File: config.mk
export PLATFORM = ihp-sg13g2
export DESIGN_NAME = debug_sweeper
export DESIGN_NICKNAME = d
export VERILOG_FILES = /design/src/rtl/debug_sweep_pkg.sv /design/src/rtl/debug_sweeper_step_pulse_gen.sv /design/src/rtl/debug_sweeper.sv
export SDC_FILE = /design/constraint.sdc
export NUM_CORES = 1
export LEC_CHECK = 0
export BUFFER_PORTS_ARGS = -buffer_cell sg13g2_buf_2
export CORE_MARGIN = 22
export CORE_UTILIZATION = 47
export CTS_BUF_LIST = sg13g2_buf_4 sg13g2_buf_8 sg13g2_buf_16
export DETAILED_ROUTE_END_ITERATION = 16
export PLACE_DENSITY = 0.75
export SYNTH_ARGS = -nofsm -noshare
export SYNTH_HDL_FRONTEND = slang
export SYNTH_SLANG_ARGS = --single-unit
File: constraint.sdc
create_clock -name clk -period 1.02 [get_ports clk]
set_input_delay 0 -clock clk [delete_from_list [all_inputs] [get_ports clk]]
set_output_delay 0 -clock clk [all_outputs]
set_load 0.1 [all_outputs]
File: src/rtl/debug_sweep_pkg.sv
// Shared encodings for the debug sweeper: command ops, FSM states, checksum address.
package debug_sweep_pkg;

  typedef enum logic [1:0] {
    OP_STEP      = 2'd0,
    OP_DUMP      = 2'd1,
    OP_STEP_DUMP = 2'd2,
    OP_RUN       = 2'd3
  } op_e;

  typedef enum logic [2:0] {
    S_IDLE    = 3'd0,
    S_STEP_HI = 3'd1,
    S_STEP_LO = 3'd2,
    S_SETTLE  = 3'd3,
    S_SEND    = 3'd4
  } state_e;

  localparam logic [6:0] CHECKSUM_ADDR = 7'h7F;

endpackage

File: src/rtl/debug_sweeper_step_pulse_gen.sv
// One debug_step high/low pulse pair, each phase STEP_PULSE clocks wide.
// The step output is registered so the core's step clock never glitches.
module step_pulse_gen #(
  parameter int STEP_PULSE = 4
) (
  input  logic clk,
  input  logic rst,
  input  logic start_i,
  output logic step_o,
  output logic hi_done_o,
  output logic done_o
);

  localparam int CW = $clog2(STEP_PULSE + 1);
  localparam logic [CW-1:0] RELOAD = CW'(STEP_PULSE - 1);

  logic          busy_q, busy_d;
  logic          hi_q, hi_d;
  logic [CW-1:0] cnt_q, cnt_d;
  logic          tc;

  assign tc        = (cnt_q == '0);
  assign hi_done_o = busy_q & hi_q & tc;
  assign done_o    = busy_q & ~hi_q & tc;
  assign step_o    = hi_q;

  // Down-counter reloads at the start of each phase; terminal count ends the phase.
  always_comb begin
    busy_d = busy_q;
    hi_d   = hi_q;
    cnt_d  = cnt_q;
    if (start_i) begin
      busy_d = 1'b1;
      hi_d   = 1'b1;
      cnt_d  = RELOAD;
    end else if (busy_q) begin
      if (tc) begin
        cnt_d = RELOAD;
        if (hi_q) hi_d = 1'b0;
        else      busy_d = 1'b0;
      end else begin
        cnt_d = cnt_q - CW'(1);
      end
    end
  end

  // Phase and counter registers, synchronous active-low reset.
  always_ff @(posedge clk) begin
    if (!rst) begin
      busy_q <= 1'b0;
      hi_q   <= 1'b0;
      cnt_q  <= '0;
    end else begin
      busy_q <= busy_d;
      hi_q   <= hi_d;
      cnt_q  <= cnt_d;
    end
  end

endmodule

File: src/rtl/debug_sweeper.sv
// Debug-port initiator: single-step, free-run, or sweep a debug address range
// onto a valid/ready dump stream.
// Optional: DEBUG_SWEEP_CHECKSUM_EN appends an XOR checksum word at address 7'h7F.
//
// state     | meaning
// IDLE      | waiting for a command, cmd_ready high
// STEP_HI   | debug_step high for STEP_PULSE clocks
// STEP_LO   | debug_step low for STEP_PULSE clocks
// SETTLE    | debug_addr stable, debug_data captured at the end
// SEND      | dump word presented, waiting for out_ready
module debug_sweeper
  import debug_sweep_pkg::*;
#(
  parameter int DUMP_FIRST = 0,
  parameter int DUMP_LAST  = 63,
  parameter int STEP_PULSE = 4
) (
  input  logic        clk,
  input  logic        rst,
  input  logic        cmd_valid,
  output logic        cmd_ready,
  input  logic [1:0]  cmd_op,
  output logic        debug_en,
  output logic        debug_step,
  output logic [6:0]  debug_addr,
  input  logic [31:0] debug_data,
  output logic        out_valid,
  input  logic        out_ready,
  output logic [31:0] out_data,
  output logic [6:0]  out_addr,
  output logic        out_last
);

  localparam logic [6:0] ADDR_FIRST = 7'(DUMP_FIRST);
  localparam logic [6:0] ADDR_LAST  = 7'(DUMP_LAST);

  state_e      state_q, state_d;
  logic        dump_after_q, dump_after_d;
  logic        en_q, en_d;
  logic [6:0]  addr_q, addr_d;
  logic        ov_q, ov_d;
  logic [31:0] od_q, od_d;
  logic [6:0]  oa_q, oa_d;
  logic        ol_q, ol_d;
  logic        step_start;
  logic        hi_done, step_done;
`ifdef DEBUG_SWEEP_CHECKSUM_EN
  logic [31:0] csum_q, csum_d;
`endif

  step_pulse_gen #(.STEP_PULSE(STEP_PULSE)) u_step (
    .clk       (clk),
    .rst       (rst),
    .start_i   (step_start),
    .step_o    (debug_step),
    .hi_done_o (hi_done),
    .done_o    (step_done)
  );

  assign cmd_ready  = (state_q == S_IDLE);
  assign debug_en   = en_q;
  assign debug_addr = addr_q;
  assign out_valid  = ov_q;
  assign out_data   = od_q;
  assign out_addr   = oa_q;
  assign out_last   = ol_q;

  // Next-state, command acceptance and dump-word capture.
  always_comb begin
    state_d      = state_q;
    dump_after_d = dump_after_q;
    en_d         = en_q;
    addr_d       = addr_q;
    ov_d         = ov_q;
    od_d         = od_q;
    oa_d         = oa_q;
    ol_d         = ol_q;
    step_start   = 1'b0;
`ifdef DEBUG_SWEEP_CHECKSUM_EN
    csum_d       = csum_q;
`endif
    case (state_q)
      S_IDLE: begin
        if (cmd_valid) begin
          case (op_e'(cmd_op))
            OP_STEP, OP_STEP_DUMP: begin
              state_d      = S_STEP_HI;
              en_d         = 1'b1;
              step_start   = 1'b1;
              dump_after_d = (op_e'(cmd_op) == OP_STEP_DUMP);
            end
            OP_DUMP: begin
              state_d = S_SETTLE;
              en_d    = 1'b1;
              addr_d  = ADDR_FIRST;
`ifdef DEBUG_SWEEP_CHECKSUM_EN
              csum_d  = '0;
`endif
            end
            default: en_d = 1'b0;
          endcase
        end
      end
      S_STEP_HI: begin
        if (hi_done) state_d = S_STEP_LO;
      end
      S_STEP_LO: begin
        if (step_done) begin
          if (dump_after_q) begin
            state_d = S_SETTLE;
            addr_d  = ADDR_FIRST;
`ifdef DEBUG_SWEEP_CHECKSUM_EN
            csum_d  = '0;
`endif
          end else begin
            state_d = S_IDLE;
          end
        end
      end
      S_SETTLE: begin
        od_d    = debug_data;
        oa_d    = addr_q;
        ov_d    = 1'b1;
        state_d = S_SEND;
`ifdef DEBUG_SWEEP_CHECKSUM_EN
        ol_d    = 1'b0;
        csum_d  = csum_q ^ debug_data;
`else
        ol_d    = (addr_q == ADDR_LAST);
`endif
      end
      S_SEND: begin
        if (out_ready) begin
          if (ol_q) begin
            ov_d    = 1'b0;
            state_d = S_IDLE;
`ifdef DEBUG_SWEEP_CHECKSUM_EN
          end else if (oa_q == ADDR_LAST) begin
            // Checksum word follows directly; out_valid stays high.
            od_d = csum_q;
            oa_d = CHECKSUM_ADDR;
            ol_d = 1'b1;
`endif
          end else begin
            ov_d    = 1'b0;
            addr_d  = addr_q + 7'd1;
            state_d = S_SETTLE;
          end
        end
      end
      default: state_d = S_IDLE;
    endcase
  end

  // State and output registers, synchronous active-low reset.
  always_ff @(posedge clk) begin
    if (!rst) begin
      state_q      <= S_IDLE;
      dump_after_q <= 1'b0;
      en_q         <= 1'b1;
      addr_q       <= ADDR_FIRST;
      ov_q         <= 1'b0;
      od_q         <= '0;
      oa_q         <= '0;
      ol_q         <= 1'b0;
`ifdef DEBUG_SWEEP_CHECKSUM_EN
      csum_q       <= '0;
`endif
    end else begin
      state_q      <= state_d;
      dump_after_q <= dump_after_d;
      en_q         <= en_d;
      addr_q       <= addr_d;
      ov_q         <= ov_d;
      od_q         <= od_d;
      oa_q         <= oa_d;
      ol_q         <= ol_d;
`ifdef DEBUG_SWEEP_CHECKSUM_EN
      csum_q       <= csum_d;
`endif
    end
  end

endmodule

=== Word level (Yosys, flattened, before mapping) ===
Cells that the tools add are included.

* Mux-type cells: 31
* Add/subtract/negate cells: 2
* Reduce and logical (&&, ||, !) cells: 16
* Eq/ne operators: 15
* Bitwise gates (word level): 6

{| class="wikitable"
|+ Operator list
! kind !! count
|-
| two-way mux 7 bit || 6
|-
| one-hot mux 7 bit (3 select lines) || 1
|-
| two-way mux 3 bit || 5
|-
| one-hot mux 3 bit (5 select lines) || 1
|-
| two-way mux 1 bit || 12
|-
| != test 2 bit (second input constant) || 6
|-
| two-way mux 2 bit || 4
|-
| adder 7 x 1 -> 7 bit (second input constant) || 1
|-
| equality test 7 x 6 -> 1 bit (second input constant) || 1
|-
| AND reduction 7 bit || 1
|-
| equality test 3 x 2 -> 1 bit (second input constant) || 2
|-
| logical NOT 3 bit || 2
|-
| one-hot mux 3 bit (2 select lines) || 1
|-
| AND reduction 2 bit || 3
|-
| nonzero test 2 bit || 3
|-
| AND reduction 5 bit || 1
|-
| bitwise AND 1 bit || 4
|-
| OR reduction 2 bit || 2
|-
| equality test 3 x 1 -> 1 bit (second input constant) || 1
|-
| equality test 3 bit (second input constant) || 1
|-
| != test 3 x 1 -> 1 bit (second input constant) || 1
|-
| AND reduction 3 bit || 1
|-
| nonzero test 3 bit || 1
|-
| OR reduction 3 bit || 1
|-
| 7 further kinds || 8
|}

* Output and inout port bits: 51
* Input port bits: 38
* Word-level logic and storage cells: 82
* Bits in registers: 58

=== Depth between registers and ports, before layout ===
Gate-level depths: netlist of run 1.

* Depth after elaboration: 7
* Gate-level depth with buffers: 8
* Depth with buffers taken out: 5

=== Hierarchy ===
A second synthesis of run 1 with hierarchy kept.

* Cell total of the unflattened synthesis: 266
* Area, all modules: 5131.0 µm²

{| class="wikitable"
|+ By module, submodules not included
! module !! instances !! cells each !! area an instance (µm²) !! seq. area each (µm²)
|-
| debug_sweeper || 1 || 239 || 4675.6 || 2596.4
|-
| step_pulse_gen || 1 || 27 || 455.4 || 244.9
|}

=== Worst setup path before layout of run 1 ===
Ideal clock, no wire load.

* Path type: register to register
* Start: reg state_q[2]
* End: reg dump_after_q
* Data required time: 0.904 ns
* Path buffers: 2
* Setup slack: -0.463 ns
* Cell stages (with the launch flop): 8
* Clock period less this slack: 1.483 ns
* Library setup time: 0.116 ns
* Data arrival time: 1.367 ns
* Cell sequence: dfrbpq_1 buf_16 nor3_2 nand2_2 or2_1 buf_4 mux2_1 and2_1

* Word-level cells in the longest chain between the ends: 2

{| class="wikitable"
|+ RTL lines
! item !! line !! text
|-
| start, declared || debug_sweeper.sv:37 || <nowiki>state_e state_q, state_d;</nowiki>
|-
| start signal, assigned || debug_sweeper.sv:170 || <nowiki>state_q <= state_d;</nowiki>
|-
| logical NOT 3 bit || -- ||
|-
| named net cmd_ready || debug_sweeper.sv:21 || <nowiki>output logic cmd_ready,</nowiki>
|-
| AND reduction 3 bit (no source line) || -- ||
|-
| end signal, assigned || debug_sweeper.sv:171 || <nowiki>dump_after_q <= dump_after_d;</nowiki>
|-
| end, declared || debug_sweeper.sv:38 || <nowiki>logic dump_after_q, dump_after_d;</nowiki>
|}

The timed path passes the listed nets, and every way through them passes these cells.
A chain may end at the register's enable or synchronous reset.

=== Worst setup path after layout of run 1 ===
* Start: reg state_q[0]
* End: reg od_q[9] (netlist: out_data[9])

* Word-level cells in the longest chain between the ends: 1

{| class="wikitable"
|+ RTL lines
! item !! line !! text
|-
| equality test 3 x 2 -> 1 bit || debug_sweeper.sv:82 || <nowiki>case (state_q)</nowiki>
|-
| end signal, assigned || debug_sweeper.sv:163 || <nowiki>od_q <= '0;</nowiki>
|-
| end signal, assigned || debug_sweeper.sv:175 || <nowiki>od_q <= od_d;</nowiki>
|-
| end, declared || debug_sweeper.sv:42 || <nowiki>logic [31:0] od_q, od_d;</nowiki>
|}

Every way passes these cells.

==> results of run 1 <==
per-layer routing:
metal   part of all wire [%]  vias to the layer above  track usage (%)
Metal1                     -                     1518                -
Metal3                    37                       96            10.72
Metal5                  0.16                        -                0
Metal4                   5.3                        2           0.2332
Metal2                    57                     1336            23.49
stage by stage:
stage / hold slack (ns) / area (µm²) / utilization [%]
after floorplan: 0.1090 / 5556 / -
final: 0.09986 / 8170 / 76.86
after detailed placement: 0.1796 / 6497 / 61.12
after global placement: 0.1756 / 6497 / 61.12
after global routing: 0.07999 / 8170 / 76.86
after CTS: 0.07823 / 8011 / 75.35
kinds of logic (layout without fill, tap and decap cells):
| logic type | count (synthesis) | count (layout) |
|---|---|---|
| AOI/OAI and AO/OA | 71 | 71 |
| xor gates and xnor gates | 2 | 2 |
| buffers and inverters | 33 | 225 |
| DFF | 58 | 58 |
| muxes | 2 | 2 |
| other | 1 | 58 |
| and+or+nand+nor | 138 | 138 |
cell usage after synthesis:
| library cell | instances |
|---|---|
| a21o_1 | 3 |
| nor2b_1 | 7 |
| inv_1 | 9 |
| a22oi_1 | 2 |
| mux2_1 | 1 |
| dfrbpq_1 | 58 |
| or4_1 | 1 |
| buf_4 | 7 |
| nor3_2 | 2 |
| a21oi_1 | 57 |
| and3_1 | 2 |
| buf_16 | 2 |
| nand3_1 | 44 |
| nand2_1 | 44 |
| buf_2 | 1 |
| mux2_2 | 1 |
| nor4_1 | 1 |
| nand2b_1 | 3 |
| or2_1 | 3 |
| and4_1 | 1 |
| o21ai_1 | 9 |
| xnor2_1 | 2 |
| and4_2 | 1 |
| nor2_1 | 13 |
| nor2_2 | 3 |
| and2_1 | 4 |
| buf_1 | 14 |
| nand2_2 | 1 |
| tiehi | 1 |
| nand4_1 | 2 |
| nor3_1 | 6 |
power by group through the flow:
stage               registers [mW]  clock network [mW]  logic, mW
global route                  3.49                3.51       2.62
global placement              3.49                   0       1.97
detailed placement            3.50                   0       2.00
CTS                           3.47                3.38       2.17
floorplan                     3.92                   0       1.02
finish                        3.48                3.35       2.47
worst paths after layout:
path                  startpoint      endpoint  slack (ns)  depth (start not counted)
hold reg to reg     out_data[30]  out_data[30]        0.30                          2
hold / removal    debug_data[31]  out_data[31]         0.1                          4
setup reg to reg      state_q[0]   out_data[9]       -0.04                          7
setup / recovery      state_q[0]   out_data[9]       -0.04                          7
registers in the layout (all words and copies together) (netlist names):
| register | count |
|---|---|
| dump_after_q | 1 |
| u_step.step_o | 1 |
| out_addr | 7 |
| state_q | 3 |
| out_valid | 1 |
| out_data | 32 |
| out_last | 1 |
| debug_en | 1 |
| u_step.cnt_q | 3 |
| debug_addr | 7 |
| u_step.busy_q | 1 |
repair_timing:
| action | CTS | global route |
|---|---|---|
| resized for setup | 6 | 36 |
| hold buffers | 38 | 0 |
| hold endpoints to repair | 54 | 0 |
| setup buffers | 4 | 3 |
| pin swaps | 1 | 12 |
| setup endpoints to repair | 17 | 55 |
critical path: cells and delay by family (launching register included):
family	cells	cell delay (ns)
buffers and inverters	4	0.35
and+or+nand+nor	2	0.28
DFF	1	0.21
AOI/OAI and AO/OA	1	0.09
cell type report:
class / count / area (µm²)
Inverter: 9 / 48.99
Timing Repair Buffer: 184 / 2045
Sequential cell: 58 / 2858
Fill cell: 424 / 2460
Clock buffer: 17 / 740.3
Tie cell: 58 / 420.9
Multi-Input combinational cell: 213 / 1976
Clock inverter: 15 / 81.65
==> flow_summary.yaml, run 1 <==
power_and_ir_drop:
  comb_power_share_pct: 26.6
  p_clk_share_pct: 36.0
  total_power_mw: 9.301
  p_sw_mw: 2.505
  p_per_area_nw_per_um2: 1138
  p_leak_nw: 229.2
  vdd_drop_max_v: 0.007562
  p_int_mw: 6.796
  sw_frac_of_total_pct: 26.93
  seq_power_share_pct: 37.4
synthesis:
  synth-compound-area-share_pct: 12.84
  syn_area_um2: 5127
  synth_simple_gate_area_share_pct: 23.43
  synth_xor_area_share_pct: 0.5662
  yosysTopAreaCell: "dfrbpq_1"
  synth_comb_area_leader: "simple AND/OR/NAND/NOR gates"
  ys_warn_count: 1
  yosysSeqAreaShare_pct: 55.41
  synth_seq_cells: 58
  yosysUniqueCellTypes: 31
  syn_inst: 305
  synthTopCellsByArea: "dfrbpq_1 (55%), a21oi_1 (10%), nand3_1 (7.8%)"
  synthMuxAreaShare_pct: 0.7431
  yosysTopAreaCellShare_pct: 55.41
  synth_area_per_cell_um2: 16.81
sta:
  maxSlewViolCount: 0
  report.final.setup_viol: 10
  fin_setup_tns_ns: -0.1284
  worst_pin_slew_ns: 0.3289
  relSlewSlack_pct: 86.88
  fin_ws_ns: -0.03653
  drv_fanout: 1
  finalCriticalPeriod_ns: 1.057
  fin_crit_sh_pct: 103.6
  hold_viol: 0
  rsz0062_at_grt: "yes"
  fmax_mhz: 946.5
  skew_ns: 0.005799
floorplan:
  dieHeight_um: 148.5
  io_pins: 89
  tap_cells: 0
  coreArea_um2: 10630
  start_util_pct: 48.23
  die_w_um: 148.5
  die_area_um2: 22040
  rows: 27
clocking:
  path_clk_slew_ns: 0.03
  htreeDepth: 4
  cts_tree: "built"
  clock_latency_ns: 0.45
  cts_root_buf: "buf_4"
  clockBufferDepth: 2
  cts_sinks: 58
  cts_buffers: 17
critical_path:
  cp.arrival_ns: 1.39
  critPathLaunchType: "flip-flop"
  critPathSlowestCell: "dfrbpq_2"
  cp_common_cell: "buf_8"
  endpoint_kind: "flip-flop"
  slowest_delay_ns: 0.21
  cp_max_fo: 8
  crit_chain: "buf_1 -> nor2b_2 -> buf_8 -> buf_8 -> buf_8 -> nand3_1 -> a21oi_1"
  required_ns: 1.35
  worstSetupPathType: "reg2reg"
run_status:
  violations: "max-fanout violations, negative setup slack"
  status: "finished, violations left"
route:
  route.metal3.wl_um: 5017
  wirelength_metal2_um: 7780
  drcViolationCount: 0
  drtAntennaViolNets: 0
  drt-initial-drc-count: 239
  wirelength_um: 13530
  dr_wl_metal4_um: 713
  routedWlPerCell_um: 24.43
  via_per_inst: 5.329
  first_pass_iters: 4
  routed-via-count: 2952
finish:
  final_cell_mix: "buf_2 (96), tiehi (58), a21oi_1 (55)"
  diodes: 0
  stdcell_count: 554
  syn_to_final_growth_pct: 59.34
  drive_gt1_share_pct: 28.16
  nets: 579
  layout_commonest_cell: "buf_2"
global_route:
  grt_max_degree: 17
  antenna_found_initial: 0
  grt_pass1_wl_um: 19760
  grt.total_usage_pct: 8.195
  grt_pass1_vias: 2893
  overflow: 0
placed_design:
  gp_routability_congestion: 0.5468
  dpl_worst_slack_ns: -0.006564
  placed_cells: 478
  dp_hpwl_um: 9000
  port_buffers: 88
min_path:
  hold_path.class: "in2reg"
flow_run:
  cap_violations: 0
Note: power is estimated with default switching activity, not from simulation.
==> run 2, diff against run 1 <==
--- a/config.mk
+++ b/config.mk
@@ -5,6 +5,7 @@
 export SDC_FILE = /design/constraint.sdc
 export NUM_CORES = 1
 export LEC_CHECK = 0
+export ABC_CLOCK_PERIOD_IN_PS = 1020
 export BUFFER_PORTS_ARGS = -buffer_cell sg13g2_buf_2
 export CORE_MARGIN = 22
 export CORE_UTILIZATION = 47
==> constraint.sdc (replaced) <==
create_clock -name clk -period 1.02 [get_ports clk]
set_input_delay 0.102 -clock clk [delete_from_list [all_inputs] [get_ports clk]]
set_output_delay 0.102 -clock clk [all_outputs]
set_load 0.1 [all_outputs]
==> flow_summary.yaml, run 2 (same netlist as run 1, synthesis figures left out) <==
run_status:
  status: "finished, violations left"
  violations: "max-fanout violations, negative setup slack"
clocking:
  clock_latency_ns: 0.45
  cts_root_buf: "buf_4"
  cts_sinks: 58
  clockBufferDepth: 2
  cts_buffers: 17
  cts_tree: "built"
  path_clk_slew_ns: 0.03
  htreeDepth: 4
floorplan:
  start_util_pct: 48.23
  dieHeight_um: 148.5
  io_pins: 89
  tap_cells: 0
  die_area_um2: 22040
  rows: 27
  coreArea_um2: 10630
  die_w_um: 148.5
sta:
  rsz0062_at_grt: "yes"
  finalCriticalPeriod_ns: 1.170
  maxSlewViolCount: 0
  relSlewSlack_pct: 87.04
  worst_pin_slew_ns: 0.3249
  drv_fanout: 1
  fmax_mhz: 854.5
  fin_crit_sh_pct: 114.7
  hold_viol: 0
  skew_ns: 0.01026
  report.final.setup_viol: 47
  fin_ws_ns: -0.1502
finish:
  largest_reg_flops: 32
  diodes: 0
  layout_commonest_cell: "buf_2"
  final_cell_mix: "buf_2 (93), tiehi (58), a21oi_1 (51)"
  syn_to_final_growth_pct: 63.45
  nets: 578
  drive_gt1_share_pct: 31.46
power_and_ir_drop:
  p_clk_share_pct: 35.4
  p_per_area_nw_per_um2: 1131
  sw_frac_of_total_pct: 27.04
  seq_power_share_pct: 36.5
  total_power_mw: 9.478
  comb_power_share_pct: 28.1
  vdd_drop_max_v: 0.01535
  p_leak_nw: 225.2
  p_sw_mw: 2.563
  p_int_mw: 6.914
global_route:
  grt.total_usage_pct: 8.149
  gr-max-usage-layer: "Metal2"
  grt_max_degree: 17
  antenna_found_initial: 0
  overflow: 0
  grt_pass1_wl_um: 19820
  use_metal2_pct: 22.82
  use_metal3_pct: 10.81
  grtUsagemetal4_pct: 0.5725
  grt_pass1_vias: 3026
critical_path:
  required_ns: 1.34
  startpoint: "state_q[0]"
  r2r_slack_ns: -0.15
  cp.arrival_ns: 1.49
  endpoint: "debug_addr[5]"
  critPathLaunchType: "flip-flop"
  endpoint_kind: "flip-flop"
  rr_worst_depth: 8
  r2r_end: "debug_addr[5]"
  worstSetupPathType: "reg2reg"
  cp_max_fo: 5
  regToRegStartpoint: "state_q[0]"
route:
  routedWlPerCell_um: 25.35
  drtAntennaViolNets: 0
  route.metal3.wl_um: 5140
  dr_wl_metal4_um: 925
  drt-initial-drc-count: 158
  drcViolationCount: 0
  wirelength_metal2_um: 7940
  first_pass_iters: 4
  via_per_inst: 5.524
  routed-via-count: 3055
  wirelength_um: 14020
placed_design:
  dpl_worst_slack_ns: -0.03517
  dp_hpwl_um: 8989
  gp_routability_congestion: 0.5411
  port_buffers: 88
flow_run:
  cap_violations: 0
min_path:
  min_path_cells: 4
  hold_path.class: "in2reg"
run 2: cell types whose count changed in the layout (fill, tap and decap cells not counted), sizes merged:
cell | previous run | this run
buf | 164 | 163
run 2: worst min path at each step:
stage	slack, ns	from	endpoint
2_1_floorplan	0.21	rst	debug_addr[0]
3_3_place_gp	0.28	debug_data[24]	out_data[24]
3_5_place_dp	0.28	debug_data[25]	out_data[25]
4_1_cts	0.18	debug_data[29]	out_data[29]
5_1_grt	0.17	debug_data[29]	out_data[29]
6_report	0.20	debug_data[29]	out_data[29]
run 2: routing by layer:
| layer | vias to the layer above | share of wire, % |
|---|---|---|
| Metal3 | 129 | 37 |
| Metal1 | 1516 | - |
| Metal5 | - | 0.078 |
| Metal4 | 2 | 6.6 |
| Metal2 | 1408 | 57 |
run 2: power groups by stage:
stage / Combinational (mW) / Clock [mW] / Sequential (mW)
after global routing: 2.82 / 3.51 / 3.47
after floorplan: 1.02 / 0 / 3.92
after detailed placement: 2.05 / 0 / 3.51
final: 2.66 / 3.36 / 3.46
after CTS: 2.31 / 3.38 / 3.45
after global placement: 2.02 / 0 / 3.50
run 2: per-stage QoR:
stage | area [µm²] | util (%) | instances | setup TNS, ns | hold WS [ns]
2_1_floorplan | 5556 | - | 362 | -2.286 | 0.2110
3_3_place_gp | 6508 | 61.22 | 472 | 0 | 0.2755
3_5_place_dp | 6508 | 61.22 | 472 | -0.1751 | 0.2830
4_1_cts | 8072 | 75.93 | 546 | -0.2164 | 0.1800
5_1_grt | 8381 | 78.84 | 553 | -6.773 | 0.1722
6_report | 8381 | 78.84 | 553 | -3.782 | 0.2018
run 2: what timing repair did:
action / in CTS / in global routing
setup endpoints to repair: 23 / 65
pin swaps: 2 / 30
hold buffers: 37 / 0
resized for setup: 22 / 43
setup buffers: 5 / 7
hold endpoints to repair: 40 / 0
run 2: area by class of cell:
type                       count  area, µm²
multi-input combinational    213       2019
tie                           58      420.9
clock inverter                15      81.65
inverter                       9      48.99
sequential                    58       2858
clock buffer                  17      740.3
timing repair buffer         183       2212
fill                         394       2250
run 2: critical path, stage by stage, from the launching register on:
cell and delay, ns:
dfrbpq_2 0.20, buf_1 0.09, buf_8 0.08, nor2_2 0.07
a22oi_1 0.11, buf_2 0.11, nor3_2 0.12, and2_2 0.19
a21oi_1 0.08
==> run 3, diff against run 2 <==
--- a/config.mk
+++ b/config.mk
@@ -6,11 +6,11 @@
 export NUM_CORES = 1
 export LEC_CHECK = 0
 export ABC_CLOCK_PERIOD_IN_PS = 1020
-export BUFFER_PORTS_ARGS = -buffer_cell sg13g2_buf_2
 export CORE_MARGIN = 22
-export CORE_UTILIZATION = 47
+export CORE_UTILIZATION = 55
 export CTS_BUF_LIST = sg13g2_buf_4 sg13g2_buf_8 sg13g2_buf_16
 export DETAILED_ROUTE_END_ITERATION = 16
+export DONT_BUFFER_PORTS = 1
 export PLACE_DENSITY = 0.75
 export SYNTH_ARGS = -nofsm -noshare
 export SYNTH_HDL_FRONTEND = slang
==> flow_summary.yaml, run 3 (same netlist as run 1, synthesis figures left out) <==
run_status:
  status: "finished, violations left"
  violations: "max-fanout violations, negative setup slack"
route:
  wirelength_um: 14150
  routedWlPerCell_um: 27.53
  via_per_inst: 5.844
  drt-initial-drc-count: 258
  drcViolationCount: 0
  wirelength_metal2_um: 7667
  route.metal3.wl_um: 5176
  dr_wl_metal4_um: 1308
  top_layer: "Metal4"
  first_pass_iters: 4
  drtAntennaViolNets: 0
  routed-via-count: 3004
floorplan:
  die_area_um2: 19760
  rows: 25
  start_util_pct: 56.52
  die_w_um: 140.6
  io_pins: 89
  coreArea_um2: 9072
  dieHeight_um: 140.6
  tap_cells: 0
critical_path:
  slowest_delay_ns: 0.23
  required_ns: 1.33
  critPathSlowestCell: "dfrbpq_2"
  cp.arrival_ns: 1.44
  endpoint_kind: "flip-flop"
  crit_chain: "nor2b_1 -> buf_4 -> buf_2 -> nand3_1 -> a21oi_1"
  r2r_slack_ns: -0.11
  cp_top_family: "simple AND/OR/NAND/NOR gates"
  regToRegStartpoint: "state_q[0]"
  worstSetupPathDepth: 5
  critPathLaunchType: "flip-flop"
  crit_buf_inv: 2
  rr_worst_depth: 5
  worstSetupPathType: "reg2reg"
  r2r_end: "out_data[11]"
  cp_max_fo: 8
sta:
  hold_viol: 0
  drv_fanout: 1
  skew_ns: 0.008395
  relSlewSlack_pct: 87.02
  rsz0062_at_grt: "yes"
  fin_ws_ns: -0.1093
  fmax_mhz: 885.5
  worst_pin_slew_ns: 0.3254
  maxSlewViolCount: 0
  report.final.setup_viol: 42
  finalCriticalPeriod_ns: 1.129
  fin_crit_sh_pct: 110.7
clocking:
  htreeDepth: 4
  cts_root_buf: "buf_4"
  path_clk_slew_ns: 0.04
  clockBufferDepth: 2
  cts_buffers: 17
  cts_sinks: 58
  clock_latency_ns: 0.45
  cts_tree: "built"
power_and_ir_drop:
  p_sw_mw: 2.531
  p_leak_nw: 158.8
  p_clk_share_pct: 36.9
  p_int_mw: 6.591
  comb_power_share_pct: 25.0
  vdd_drop_max_v: 0.01750
  p_per_area_nw_per_um2: 1167
  seq_power_share_pct: 38.1
  sw_frac_of_total_pct: 27.75
finish:
  stdcell_area_um2: 7816
  fill_cells: 276
  final_cell_mix: "buf_2 (59), tiehi (58), a21oi_1 (53)"
  largest_reg_flops: 32
  nets: 539
  drive_gt1_share_pct: 24.12
  seq_area_um2: 2858
  multi_input_area_um2: 1987
  diodes: 0
  stdcell_count: 514
  layout_commonest_cell: "buf_2"
  syn_to_final_growth_pct: 52.44
global_route:
  overflow: 0
  grt_max_degree: 17
  grt_pass1_wl_um: 20940
  antenna_found_initial: 0
  grt.total_usage_pct: 9.807
  grt_pass1_vias: 2927
flow_run:
  cap_violations: 0
min_path:
  hold_path.class: "in2reg"
  hp-start: "out_ready"
  hold_end: "state_q[0]"
  min_path_cells: 5
placed_design:
  port_buffers: 0
  dpl_worst_slack_ns: -0.08510
  dp_hpwl_um: 8728
  placed_area_um2: 6047
  placed_cells: 430
  gp_routability_congestion: 0.5435
## run 3: metal layers
layer	GRT usage (%)	vias to the layer above
Metal5	0	-
Metal4	1.383	0
Metal3	12.09	173
Metal2	28.04	1394
Metal1	-	1437
## run 3: worst min-delay path: cells and delay by family
| family | cells | cell delay [ns] |
|---|---|---|
| simple gates | 2 | 0.13 |
| buf+inv | 1 | 0.09 |
| mux | 1 | 0.09 |
| compound gates | 1 | 0.05 |
## run 3: worst max path at each step
stage          startpoint             to  slack, ns
5_1_grt        state_q[1]  debug_addr[2]      -0.15
3_3_place_gp   state_q[1]    out_data[1]    0.00005
3_5_place_dp   state_q[0]   out_data[19]      -0.09
4_1_cts        state_q[2]      cmd_ready      -0.04
6_report       state_q[0]   out_data[11]      -0.11
2_1_floorplan  state_q[1]   dump_after_q      -0.45
## run 3: power groups by stage
| stage | registers, mW | clock network, mW | logic, mW |
|---|---|---|---|
| 6_report | 3.47 | 3.37 | 2.28 |
| 5_1_grt | 3.49 | 3.51 | 2.42 |
| 4_1_cts | 3.46 | 3.37 | 2.02 |
| 3_5_place_dp | 3.51 | 0 | 1.79 |
| 3_3_place_gp | 3.50 | 0 | 1.76 |
| 2_1_floorplan | 3.92 | 0 | 1.02 |
## run 3: timing repair
action / in CTS / in global routing
pin swaps: 2 / 12
hold buffers: 37 / 0
endpoints found under the setup margin: 39 / 66
gates resized for setup: 20 / 34
endpoints found under the hold margin: 53 / 0
setup buffers: 6 / 7
## run 3: area by class of cell
| type | count | area share (%) |
|---|---|---|
| repair buffers | 144 | 21.49 |
| inverters | 9 | 0.6267 |
| flip-flops and latches | 58 | 36.56 |
| clock buffers | 17 | 9.471 |
| clock inverters | 15 | 1.045 |
| multi-input cells | 213 | 25.42 |
| tie cells | 58 | 5.385 |
## run 3: stage by stage
stage / TNS (ns) / hold slack [ns] / util [%] / total power [mW]
floorplan: -2.286 / 0.2110 / - / 4.945
global placement: 0 / 0.1962 / 66.66 / 5.255
detailed placement: -1.104 / 0.1965 / 66.66 / 5.300
CTS: -0.08910 / 0.01778 / 83.70 / 8.857
global route: -3.926 / 0.06154 / 86.16 / 9.417
finish: -1.681 / 0.07441 / 86.16 / 9.122
